`src/rtl/lm32_ram_fifo.sv`:
```
// ============================================================================
// Module   : lm32_ram_fifo
// Summary  : Single-clock FIFO on a registered-read-address array. The reader
//            side is a valid/ready stream that sustains one pop per cycle.
// Revision : 1.0  initial release
// ============================================================================
`default_nettype none

module lm32_ram_fifo #(
  parameter int addr_width = 4,
  parameter int data_width = 32
) (
  input  logic                  clk_i,
  input  logic                  rst_i,
  input  logic                  push_i,
  input  logic [data_width-1:0] push_data_i,
  output logic                  full_o,
  output logic [data_width-1:0] rdata_o,
  output logic                  valid_o,
  input  logic                  ready_i,
  output logic [addr_width:0]   level_o
);

  localparam int                    c_depth      = 1 << addr_width;
  localparam logic [addr_width:0]   c_full_count = (addr_width+1)'(c_depth);
  localparam logic [addr_width:0]   c_count_one  = (addr_width+1)'(1);
  localparam logic [addr_width-1:0] c_ptr_one    = addr_width'(1);

  logic [data_width-1:0] r_mem [c_depth];

  logic [addr_width-1:0] r_wptr;
  logic [addr_width-1:0] r_rptr;
  logic [addr_width-1:0] r_raddr;
  logic [addr_width:0]   r_count;
  logic                  r_full;
  logic                  r_pending;
  logic                  r_out_valid;
  logic [data_width-1:0] r_out_data;
  logic                  r_skid_valid;
  logic [data_width-1:0] r_skid_data;

  logic                  w_push;
  logic                  w_pop;
  logic                  w_fetch;
  logic [1:0]            w_occupancy;
  logic [addr_width:0]   w_count_next;
  logic [data_width-1:0] w_rd_data;

  assign w_push    = push_i & ~r_full;
  assign w_pop     = r_out_valid & ready_i;
  assign w_rd_data = r_mem[r_raddr];

  // Words already committed to the output side after this edge: in flight plus
  // buffered, minus the one leaving. Never exceeds two.
  assign w_occupancy = {1'b0, r_pending} + {1'b0, r_out_valid}
                     + {1'b0, r_skid_valid} - {1'b0, w_pop};
  assign w_fetch     = (r_wptr != r_rptr) && (w_occupancy < 2'd2);

  always_comb begin
    w_count_next = r_count;
    if (w_push && !w_pop) begin
      w_count_next = r_count + c_count_one;
    end else if (!w_push && w_pop) begin
      w_count_next = r_count - c_count_one;
    end
  end

  // Array storage is deliberately left unreset.
  always_ff @(posedge clk_i) begin
    if (w_push) begin
      r_mem[r_wptr] <= push_data_i;
    end
  end

  always_ff @(posedge clk_i) begin
    if (rst_i) begin
      r_wptr  <= '0;
      r_count <= '0;
      r_full  <= 1'b0;
    end else begin
      if (w_push) begin
        r_wptr <= r_wptr + c_ptr_one;
      end
      r_count <= w_count_next;
      r_full  <= (w_count_next == c_full_count);
    end
  end

  always_ff @(posedge clk_i) begin
    if (rst_i) begin
      r_rptr    <= '0;
      r_raddr   <= '0;
      r_pending <= 1'b0;
    end else begin
      r_pending <= w_fetch;
      if (w_fetch) begin
        r_raddr <= r_rptr;
        r_rptr  <= r_rptr + c_ptr_one;
      end
    end
  end

  // The skid word is always older than a landing fetch, so it moves forward
  // first whenever the output register frees up.
  always_ff @(posedge clk_i) begin
    if (rst_i) begin
      r_out_valid  <= 1'b0;
      r_out_data   <= '0;
      r_skid_valid <= 1'b0;
      r_skid_data  <= '0;
    end else if (r_pending) begin
      if (!r_out_valid || w_pop) begin
        r_out_valid <= 1'b1;
        if (r_skid_valid) begin
          r_out_data  <= r_skid_data;
          r_skid_data <= w_rd_data;
        end else begin
          r_out_data  <= w_rd_data;
        end
      end else begin
        r_skid_data  <= w_rd_data;
        r_skid_valid <= 1'b1;
      end
    end else if (!r_out_valid || w_pop) begin
      if (r_skid_valid) begin
        r_out_data   <= r_skid_data;
        r_out_valid  <= 1'b1;
        r_skid_valid <= 1'b0;
      end else begin
        r_out_valid <= 1'b0;
      end
    end
  end

  assign full_o  = r_full;
  assign rdata_o = r_out_data;
  assign valid_o = r_out_valid;
  assign level_o = r_count;

endmodule

`default_nettype wire

```
`config.mk`:
```
export PLATFORM = asap7
export DESIGN_NAME = lm32_ram_fifo
export DESIGN_NICKNAME = d
export VERILOG_FILES = /design/src/rtl/lm32_ram_fifo.sv
export SDC_FILE = /design/constraint.sdc
export NUM_CORES = 1
export LEC_CHECK = 0
export ABC_AREA = 1
export BUFFER_PORTS_ARGS = -buffer_cell BUFx2_ASAP7_75t_R
export CAP_MARGIN = 20
export CORE_MARGIN = 1
export CORE_UTILIZATION = 57
export CORNER = WC
export DETAILED_ROUTE_END_ITERATION = 10
export GPL_ROUTABILITY_DRIVEN = 0
export PLACE_DENSITY = 0.89
export SYNTH_ARGS = -nofsm -noshare
export SYNTH_HDL_FRONTEND = slang
export SYNTH_SLANG_ARGS = --single-unit
```
`constraint.sdc`:
```
# times in ps, capacitances in fF
create_clock -name clk_i -period 350 [get_ports clk_i]
set_input_delay 87.5 -clock clk_i [delete_from_list [all_inputs] [get_ports clk_i]]
set_output_delay 87.5 -clock clk_i [all_outputs]
set_load 2 [all_outputs]
```
Yosys cells after proc, flatten, opt, wreduce, memory -nomap -nowiden
Memories as Yosys holds them, arrays and structs flattened. A register that Yosys moved wholly into a read port is not among the register bits.
Cells that the tools add are included.
- add/sub/neg operators: 7
- order comparisons: 1
- equal/unequal tests: 4
- multiplexer cells: 20
- bitwise logic cells: 3
- reductions and logical operators: 12
- operators with widths (cell ; number):
    $mux W32 ; 7
    $mux W5 ; 2
    $mux W1 ; 9
    $add A4 B1 Y4 const B ; 2
    $mux W4 ; 2
    $reduce_and A2 Y1 ; 3
    $add A5 B1 Y5 const B ; 1
    $eq A5 B5 Y1 const B ; 1
    $sub A5 B1 Y5 const B ; 1
    $ne A2 B2 Y1 const B ; 2
    $ne A4 B4 Y1 ; 1
    $reduce_bool A2 Y1 ; 2
    $logic_and A1 B1 Y1 ; 3
    $logic_not A1 Y1 ; 3
    $add A1 B1 Y2 ; 1
    $add A2 B1 Y2 ; 1
    $and A1 B1 Y1 ; 2
    $lt A2 B2 Y1 const B ; 1
    $sub A2 B1 Y2 ; 1
    $logic_or A1 B1 Y1 ; 1
    $not A1 Y1 ; 1
- register bits after elaboration: 85
- RAM bits: 512
- bits of input ports: 36
- output and inout port bits: 39
- word-level logic and storage cells: 58
- memories: 1
- memory list (memory ; words ; bits a word ; rd ports ; clocked after memory_dff ; wr ports ; line ; RTL):
    r_mem ; 16 ; 32 ; 1 ; 1 ; 1 ; 29 ; logic [data_width-1:0] r_mem [c_depth];

Longest topological paths before layout
Gate-level depths: netlist of the first run.
- depth after elaboration: 7
- depth in mapped cells: 12
- mapped depth without buffers: 9

Worst setup path after synthesis of the first run
Ideal clock, no wire load.
- path type: flip-flop to flip-flop
- from: register r_full, in the netlist full_o
- to: memory r_mem[7][12]
- arrival: 361.2 ps
- required time: 321.8 ps
- path slack: -39.4 ps
- stages on the path, launching flop included: 10
- buffers on the path: 2
- clock period less this slack: 389.4 ps
- cells stage by stage: DFFHQNx1 NAND2x2 OR2x6 NOR2x2 NAND2x2 NOR2x1 BUFx6f BUFx6f NOR2x1 AO21x2
- cells in the longest elaborated chain, start to end: 4
- ends and longest elaborated chain (what ; line ; RTL):
    start, declared ; 35 ; logic r_full;
    start signal, assigned ; 85 ; r_full <= (w_count_next == c_full_count);
    $not A1 Y1 ; 49 ; assign w_push = push_i & ~r_full;
    $and A1 B1 Y1 ; 49 ;
    $mux W1 ; 70 ; if (w_push) begin
    $mux W1 (not written as such) ; 71 ; r_mem[r_wptr] <= push_data_i;
    end, declared ; 29 ;
Every way passes these cells.

==> metrics.md, run 1 <==
| Metric | Value |
|---|---|
| Status | `complete, but fails checks` |
| Failing checks | `setup timing` |
| Remaining DRCs | `0` |
| Worst slack at placement | `-80.5 ps` |
| Data required time of the worst path | `455 ps` |
| Critical-path top delay cell | `DFFHQNx3` |
| ANT nets after route | `0` |
| Worst r2r dst | `rdata_o[5]$_SDFFE_PP0P_` |
| Critical path's most frequent cell | `AOI21x1` |
| Area Overhead vs Synth | `14.4%` |
| Fmax | `2270 MHz` |
| Dpl cells | `3548` |
| Routed length per instance | `2.76 microns` |
| Yosys warns | `1` |
| Mapped Avg Cell Area | `0.131 sq um` |
| CP Launch Type | `flop` |
| Final wirelength | `10100 microns` |
| Mapped cell area | `421 sq um` |
| GR Overflow Total | `0` |
| Fin crit period | `440 ps` |
| Crit path cell chain | `BUFx12f -> INVx6 -> BUFx6f -> AOI21x1 -> OAI21x1 -> AOI21x1 -> NAND2x1 -> NAND2x1 -> OAI21x1 -> AOI21x1` |
| PortBufs | `74` |
| Core area | `732 sq um` |
| # fillers | `2990` |
| Vias per inst | `7.92` |
| Starting Density | `57.5%` |
| Fin. Hold Viols | `0` |
| Clock transition at path regs | `25 ps` |
| Antenna diode count | `0` |
| P per Cell Area | `12800 nW/um^2` |
| First-pass DRT Iterations | `6` |
| Net Count, Synth | `3252` |
| Clk sinks | `601` |
| Family with the most delay on the worst path | `buffers and inverters` |
| H-Tree Depth | `2` |
| Seq/Total Area, Yosys | `41.6%` |
| Top-Level Pins | `75` |
| Reg-to-reg setup timing slack | `-90 ps` |
| Cell count after synthesis | `3216` |
| RSZ-0062 raised after global routing | `true` |
| Kind of critical path | `reg -> reg` |
| Largest net degree at the start of global routing | `32` |
| # nets final | `3423` |
| Initial DRC count | `598` |
| Final worst-path cycle share | `126%` |
| Hpwl dp | `6290 microns` |
| Die width | `29.2 microns` |
| Final core occ | `65.8%` |
| Hold Path Sink | `r_mem[14][1]$_DFFE_PP_` |
| HP Class | `in -> reg` |
| Worst Reg-to-Reg Cells | `10` |
| First-pass GRT wire length | `14500 microns` |
| WP data arrival | `545 ps` |
| Row count | `100` |
| Vias in the first global route | `26400` |
| Yosys reg bits | `601` |
| Post-synth cell types | `27` |
| M4 usage | `2.24%` |
| GR Util M2 | `30.2%` |
| Clk Latency, worst-skew pair | `137 ps` |
| Die area | `851 sq um` |
| VDD IR max | `8140 uV` |
| Hold_sp | `push_data_i[1]` |
| Final cell count without fillers | `3664` |
| M3 Track Usage GR | `29.1%` |
| Die Ht | `29.2 microns` |
| Crit path max fanout | `13` |
| CTS hold repair buffers | `0` |
| CP Capture Type | `flop` |
| Leak pwr | `6820 nW` |
| Crit-path max cell delay | `108 ps` |
| Slew @ Worst Pin | `128 ps` |
| TritonCTS clock tree | `built` |
| GRT busiest layer | `M2` |
| Max-Cap Viols | `0` |
| Buf/Inv on CP | `3` |
| # setup viols final | `634` |
| CTS Root Cell | `BUFx8` |
| Worst Hold Depth | `2` |
| Cts bufs inserted | `34` |
| Buffer depth of the longest clock path | `3` |
| Vias | `29000` |
| Worst clock skew | `14.5 ps` |
| Slew Limit Fails | `0` |
| Setup WS post-layout | `-89.8 ps` |
| Slew HR | `59.9%` |
| Share of cells above drive strength 1 | `23.2%` |
| GRT Total Usage | `13.3%` |
worst max path at each step:
stage	endpoint	cells after the start	slack (ps)	start
after CTS	rdata_o[12]$_SDFFE_PP0P_	10	-73	flop
after floorplan	r_mem[7][12]$_DFFE_PP_	9	-36	full_o$_SDFF_PP0_
after global routing	rdata_o[9]$_SDFFE_PP0P_	10	-98	flop
after global placement	r_mem[7][16]$_DFFE_PP_	9	-75	push_i
final	rdata_o[5]$_SDFFE_PP0P_	10	-90	flop
after detailed placement	r_mem[7][17]$_DFFE_PP_	9	-80	push_i
area by class of cell:
cell class	instances	area [sq um]	area share, %
multi-input combinational	2229	225	46.8
sequential	601	175	36.4
timing repair buffer	412	52.7	11.0
clock buffer	55	14.6	3.02
tap	251	7.32	1.52
inverter	107	5.47	1.14
clock inverter	7	0.598	0.124
timing repair inverter	2	0.233	0.0485
cell usage after synthesis (all sizes together):
| library cell | n | share of area (%) |
|---|---|---|
| AND4 | 1 | 0.024 |
| OR2 | 1 | 0.042 |
| INV | 107 | 1.1 |
| NOR3 | 2 | 0.076 |
| OAI21 | 165 | 4.6 |
| AND3 | 22 | 0.46 |
| NAND2 | 276 | 5.8 |
| AND2 | 47 | 0.98 |
| NOR2 | 637 | 13 |
| NAND3 | 2 | 0.076 |
| AOI21 | 414 | 11 |
| AO21 | 610 | 13 |
| DFFHQN | 601 | 42 |
| XOR2 | 5 | 0.19 |
| BUF | 279 | 6.4 |
| XNOR2 | 4 | 0.15 |
| OA21 | 43 | 1.0 |
logic make-up (layout without fill, tap and decap cells):
kind of cell,after synthesis,in the layout,synth area share (%)
AO/OA/AOI/OAI,1232,1232,29.8
XOR/XNOR,9,9,0.343
buffers and inverters,386,583,7.55
flip-flops,601,601,41.6
AND/OR/NAND/NOR,988,988,20.7
per-layer routing:
layer | part of all wire [%] | wire [microns] | vias to the layer above
M1 | - | - | 10900
M2 | 31 | 3100 | 15700
M3 | 52 | 5280 | 2170
M4 | 14 | 1390 | 217
M5 | 3.3 | 334 | 2
M6 | 0.030 | 3 | 0
M7 | 0 | 0 | -
placed cells by master (no fill, tap or decap), drive strengths merged:
cell type  synthesis  final
BUF              279    467
AND2              47     47
DFFHQN           601    601
NAND2            276    276
OR2                1      1
XNOR2              4      4
NAND3              2      2
CKINVDC            0      1
AOI21            414    414
XOR2               5      5
OAI21            165    165
OA21              43     43
NOR2             637    637
NOR3               2      2
AND4               1      1
AND3              22     22
AO21             610    610
INV              107    115
flip-flops by register name, summed over array words and instances, names as in the netlist, named ones only:
register      cells
r_wptr            4
r_pending         1
rdata_o          32
r_skid_valid      1
level_o           5
valid_o           1
full_o            1
r_skid_data      32
r_mem           512
r_raddr           4
r_rptr            4
stage by stage:
step	hold WS [ps]	TNS [ps]	cell area (sq um)	total power, mW
after global routing	13.1	-38043	481	6.34
after floorplan	94.7	-11765	440	4.40
after detailed placement	98.2	-36142	447	4.82
after CTS	14.7	-27691	472	6.10
final	18.2	-33078	481	6.18
after global placement	97.9	-33829	447	4.79
what timing repair did:
| action | in CTS | in global routing |
|---|---|---|
| setup buffers | 10 | 13 |
| pin swaps | 9 | 23 |
| gates resized for setup | 146 | 110 |
| setup endpoints to repair | 632 | 635 |
| gates cloned | 17 | 15 |
report_power, final:
| group | total, mW | switching, mW | internal [mW] |
|---|---|---|---|
| registers | 2.24 | 0.218 | 2.02 |
| clock network | 1.25 | 0.563 | 0.687 |
| logic | 2.69 | 1.54 | 1.14 |
| total | 6.18 | 2.33 | 3.85 |
Note: power is estimated with default switching activity, not from simulation.
==> run 2, diff against run 1 <==
--- a/config.mk
+++ b/config.mk
@@ -14,6 +14,7 @@
 export DETAILED_ROUTE_END_ITERATION = 10
 export GPL_ROUTABILITY_DRIVEN = 0
 export PLACE_DENSITY = 0.89
+export SKIP_CTS_REPAIR_TIMING = 1
 export SYNTH_ARGS = -nofsm -noshare
 export SYNTH_HDL_FRONTEND = slang
 export SYNTH_SLANG_ARGS = --single-unit
==> metrics.md, run 2 (same netlist as run 1, synthesis figures left out) <==
| Metric | Value |
|---|---|
| Fmax | `2300 MHz` |
| Cts bufs inserted | `34` |
| First-pass DRT Iterations | `4` |
| GRT Total Usage | `12.5%` |
| Vias per inst | `7.89` |
| Commonest non-fill, non-tap cell in the layout | `AO21x1` |
| TritonCTS clock tree | `built` |
| Share of cells above drive strength 1 | `22.8%` |
| Top-Level Pins | `75` |
| Slew HR | `56.2%` |
| GR Overflow Total | `0` |
| Final core occ | `65.2%` |
| Hold_sp | `push_data_i[8]` |
| ANT nets after route | `0` |
| Failing checks | `setup timing` |
| First-pass GRT wire length | `13800 microns` |
| Hpwl dp | `6290 microns` |
| Kind of critical path | `reg -> reg` |
| Die width | `29.2 microns` |
| CP Capture Type | `flop` |
| Hold Slack | `17.9 ps` |
| Slew Limit Fails | `0` |
| Routed length per instance | `2.69 microns` |
| Worst clock skew | `15.2 ps` |
| Crit-path max cell delay | `126 ps` |
| # setup viols final | `633` |
| Total Power | `6.14 mW` |
| Initial DRC count | `606` |
| Die Ht | `29.2 microns` |
| PortBufs | `74` |
| # nets final | `3416` |
| Row count | `100` |
| Slew @ Worst Pin | `140 ps` |
| Max-Cap Viols | `0` |
| Remaining DRCs | `0` |
| Fin. Hold Viols | `0` |
| Antenna diode count | `0` |
| Buffer depth of the longest clock path | `3` |
| Vias in the first global route | `26000` |
| Clk Latency, worst-skew pair | `137 ps` |
| Vias | `28900` |
| Critical path's most frequent cell | `AOI21x1` |
| H-Tree Depth | `2` |
| Die area | `851 sq um` |
| Top reg by flops | `r_mem` |
| Final wirelength | `9820 microns` |
| RSZ-0062 raised after global routing | `true` |
| Reg-to-reg setup timing slack | `-85 ps` |
| M4 WL | `1280 microns` |
| Starting Density | `57.5%` |
| Most frequent cells in the layout | `AO21x1 (603), DFFHQNx1 (597), NOR2x1 (485)` |
| VDD IR max | `8920 uV` |
| Crit path cell chain | `BUFx12f -> BUFx10 -> AOI21x1 -> OAI21x1 -> AOI21x1 -> NAND2x1 -> NAND2x1 -> OAI21x1 -> AOI21x1` |
| CP Launch Type | `flop` |
| M3 WL | `5100 microns` |
| Leak pwr | `6640 nW` |
| Clk sinks | `601` |
| Fin crit period | `435 ps` |
| Status | `complete, but fails checks` |
| Largest net degree at the start of global routing | `37` |
| Clock transition at path regs | `26 ps` |
| Wire length on M2 | `3070 microns` |
| CTS Root Cell | `BUFx8` |
| Setup WS post-layout | `-84.9 ps` |
| Max reg flops | `512` |
| P per Cell Area | `12900 nW/um^2` |
| Uppermost layer routed | `M6` |
| HP Class | `in -> reg` |
| Final worst-path cycle share | `124%` |
| Area Overhead vs Synth | `13.4%` |
| WP data arrival | `543 ps` |
| Critical-path top delay cell | `DFFHQNx3` |
| Crit path max fanout | `18` |
| Core area | `732 sq um` |
| Data required time of the worst path | `458 ps` |
[run 2: final timing paths]
check	to	cells after the start
worst max-delay path	rdata_o[12]$_SDFFE_PP0P_	9
worst min-delay path	r_mem[6][8]$_DFFE_PP_	2
worst max register to register	rdata_o[12]$_SDFFE_PP0P_	9
worst min register to register	rdata_o[4]$_SDFFE_PP0P_	3
[run 2: metal layers]
| layer | vias to the layer above | track usage (%) |
|---|---|---|
| M2 | 15700 | 28.5 |
| M4 | 218 | 2.07 |
| M5 | 8 | 2.89 |
| M7 | - | 0 |
| M3 | 2056 | 27.1 |
| M1 | 10900 | - |
| M6 | 0 | 0 |
[run 2: report_power, final]
| group | internal [mW] | switching (mW) | total, mW |
|---|---|---|---|
| Clock | 0.687 | 0.561 | 1.25 |
| Sequential | 2.02 | 0.215 | 2.23 |
| Combinational | 1.12 | 1.53 | 2.65 |
[run 2: critical path, delay by kind of cell (launching register included)]
kind | cells | cell delay, ps
flip-flops | 1 | 126
AO/OA/AOI/OAI | 5 | 119
buffers and inverters | 2 | 94
AND/OR/NAND/NOR | 2 | 54
[run 2: final cells by class]
| class | count | area (sq um) |
|---|---|---|
| multi-input cells | 2229 | 225 |
| well taps | 251 | 7.32 |
| inverters | 107 | 5.44 |
| repair buffers | 406 | 49.3 |
| clock inverters | 7 | 0.598 |
| clock buffers | 55 | 14.6 |
| fillers | 3062 | 255 |
| repair inverters | 1 | 0.117 |
| flip-flops and latches | 601 | 175 |
[run 2: stage by stage]
stage / area, sq um / worst slack, ps / setup TNS (ps) / std cells
floorplan: 440 / -35.6 / -11765 / 3216
global placement: 447 / -75.4 / -33829 / 3548
detailed placement: 447 / -80.5 / -36142 / 3548
CTS: 462 / -84.5 / -33893 / 3610
global route: 477 / -103 / -37956 / 3657
finish: 477 / -84.9 / -32442 / 3657
==> run 3, diff against run 2 <==
--- a/config.mk
+++ b/config.mk
@@ -13,6 +13,7 @@
 export CORNER = WC
 export DETAILED_ROUTE_END_ITERATION = 10
 export GPL_ROUTABILITY_DRIVEN = 0
+export MAX_ROUTING_LAYER = M5
 export PLACE_DENSITY = 0.89
 export SKIP_CTS_REPAIR_TIMING = 1
 export SYNTH_ARGS = -nofsm -noshare
==> metrics.md, run 3 (same netlist as run 1, synthesis figures left out) <==
| Metric | Value |
|---|---|
| Clk sinks | `601` |
| Fin crit period | `439 ps` |
| Vias per inst | `7.72` |
| WP data arrival | `543 ps` |
| Fin. Hold Viols | `0` |
| Worst Reg-to-Reg Cells | `9` |
| Worst setup endpoint | `rdata_o[15]$_SDFFE_PP0P_` |
| Slew HR | `42.4%` |
| Final wirelength | `9070 microns` |
| GRT busiest layer | `M2` |
| Final worst-path cycle share | `125%` |
| Share of cells above drive strength 1 | `20.4%` |
| Slew @ Worst Pin | `184 ps` |
| Row count | `100` |
| PortBufs | `74` |
| Slew Limit Fails | `0` |
| HP Class | `in -> reg` |
| Data required time of the worst path | `454 ps` |
| Status | `complete, but fails checks` |
| P per Cell Area | `13000 nW/um^2` |
| Hpwl dp | `6170 microns` |
| Core area | `732 sq um` |
| First-pass GRT wire length | `13800 microns` |
| Cts bufs inserted | `34` |
| CP Capture Type | `flop` |
| CTS Root Cell | `BUFx8` |
| Largest net degree at the start of global routing | `37` |
| Area Overhead vs Synth | `10.2%` |
| ANT nets after route | `0` |
| Initial DRC count | `578` |
| Routed length per instance | `2.53 microns` |
| # setup viols final | `634` |
| GRT Total Usage | `16.3%` |
| Crit-path max cell delay | `121 ps` |
| Vias in the first global route | `25600` |
| Max-Cap Viols | `0` |
| GR Util M2 | `28.4%` |
| Wire length on M2 | `3010 microns` |
| Top reg by flops | `r_mem` |
| Buffer depth of the longest clock path | `3` |
| VDD IR max | `7240 uV` |
| M3 WL | `4730 microns` |
| Worst slack at placement | `-91.5 ps` |
| M4 usage | `1.83%` |
| Failing checks | `setup timing` |
| H-Tree Depth | `2` |
| CP Launch Type | `flop` |
| # fillers | `3284` |
| Top-Level Pins | `75` |
| RSZ-0062 raised after global routing | `true` |
| Fmax | `2280 MHz` |
| Remaining DRCs | `0` |
| M4 WL | `1030 microns` |
| Reg-to-reg setup timing slack | `-89 ps` |
| Clock transition at path regs | `24 ps` |
| Die Ht | `29.2 microns` |
| M3 Track Usage GR | `27.4%` |
| Commonest non-fill, non-tap cell in the layout | `AO21x1` |
| TritonCTS clock tree | `built` |
| Vias | `27700` |
| Max reg flops | `512` |
| GR Overflow Total | `0` |
| Die width | `29.2 microns` |
| Crit path cell chain | `BUFx6f -> BUFx6f -> NAND2x1 -> AOI21x1 -> AOI21x1 -> NAND2x1 -> NAND2x1 -> OAI21x1 -> AOI21x1` |
| Setup WS post-layout | `-89.0 ps` |
| First-pass DRT Iterations | `4` |
| Kind of critical path | `reg -> reg` |
| Worst r2r dst | `rdata_o[15]$_SDFFE_PP0P_` |
| Critical-path top delay cell | `DFFHQNx3` |
| Clk Latency, worst-skew pair | `135 ps` |
| Starting Density | `57.5%` |
| Total Power | `6.03 mW` |
| Die area | `851 sq um` |
| Antenna diode count | `0` |
| Leak pwr | `6140 nW` |
| # nets final | `3349` |
| Most frequent cells in the layout | `AO21x1 (603), DFFHQNx1 (597), NOR2x1 (508)` |
| Worst clock skew | `13.7 ps` |
| Crit path max fanout | `25` |
-- run 3: layout make-up --
cell class | instances | area, sq um | area share (%)
multi-input cells | 2229 | 223 | 48.0
flip-flops and latches | 601 | 175 | 37.8
repair buffers | 340 | 38.1 | 8.21
clock buffers | 57 | 14.5 | 3.13
well taps | 251 | 7.32 | 1.58
inverters | 107 | 5.41 | 1.17
clock inverters | 2 | 0.190 | 0.0409
-- run 3: report_power, final --
| group | switching, mW | internal [mW] |
|---|---|---|
| clock | 0.551 | 0.676 |
| sequential | 0.210 | 2.02 |
| combinational | 1.50 | 1.07 |
| total | 2.26 | 3.76 |
-- run 3: worst max-delay path: cells and delay by family, from the launching register on --
kind,cells,cell delay [ps]
flops,1,121
buf+inv,2,102
compound gates,4,85
simple gates,3,83
-- run 3: metrics by stage --
stage / hold WS [ps] / area (sq um) / cells / utilization (%) / TNS, ps
2_1_floorplan: 94.7 / 440 / 3216 / - / -11765
4_1_cts: 11.8 / 459 / 3583 / 62.7 / -33747
3_5_place_dp: 97.5 / 444 / 3524 / 60.7 / -35658
6_report: 18.0 / 464 / 3587 / 63.3 / -27534
5_1_grt: 10.8 / 464 / 3587 / 63.3 / -35275
3_3_place_gp: 97.1 / 444 / 3524 / 60.7 / -34128
-- run 3: metal layers --
metal	up-vias	share of wire, %
M7	-	0
M6	0	0
M5	0	3.3
M4	167	11
M3	1599	52
M2	15200	33
M1	10700	-
-- run 3: worst min path at each step --
| stage | start | end | depth (start not counted) |
|---|---|---|---|
| after floorplan | r_rptr[1]$_SDFFE_PP0P_ | flop | 1 |
| after global placement | rdata_o[15]$_SDFFE_PP0P_ | rdata_o[15]$_SDFFE_PP0P_ | 2 |
| after detailed placement | rdata_o[27]$_SDFFE_PP0P_ | rdata_o[27]$_SDFFE_PP0P_ | 2 |
| after CTS | push_data_i[1] | r_mem[15][1]$_DFFE_PP_ | 2 |
| after global routing | push_data_i[6] | r_mem[9][6]$_DFFE_PP_ | 2 |
| final | push_data_i[1] | r_mem[15][1]$_DFFE_PP_ | 2 |
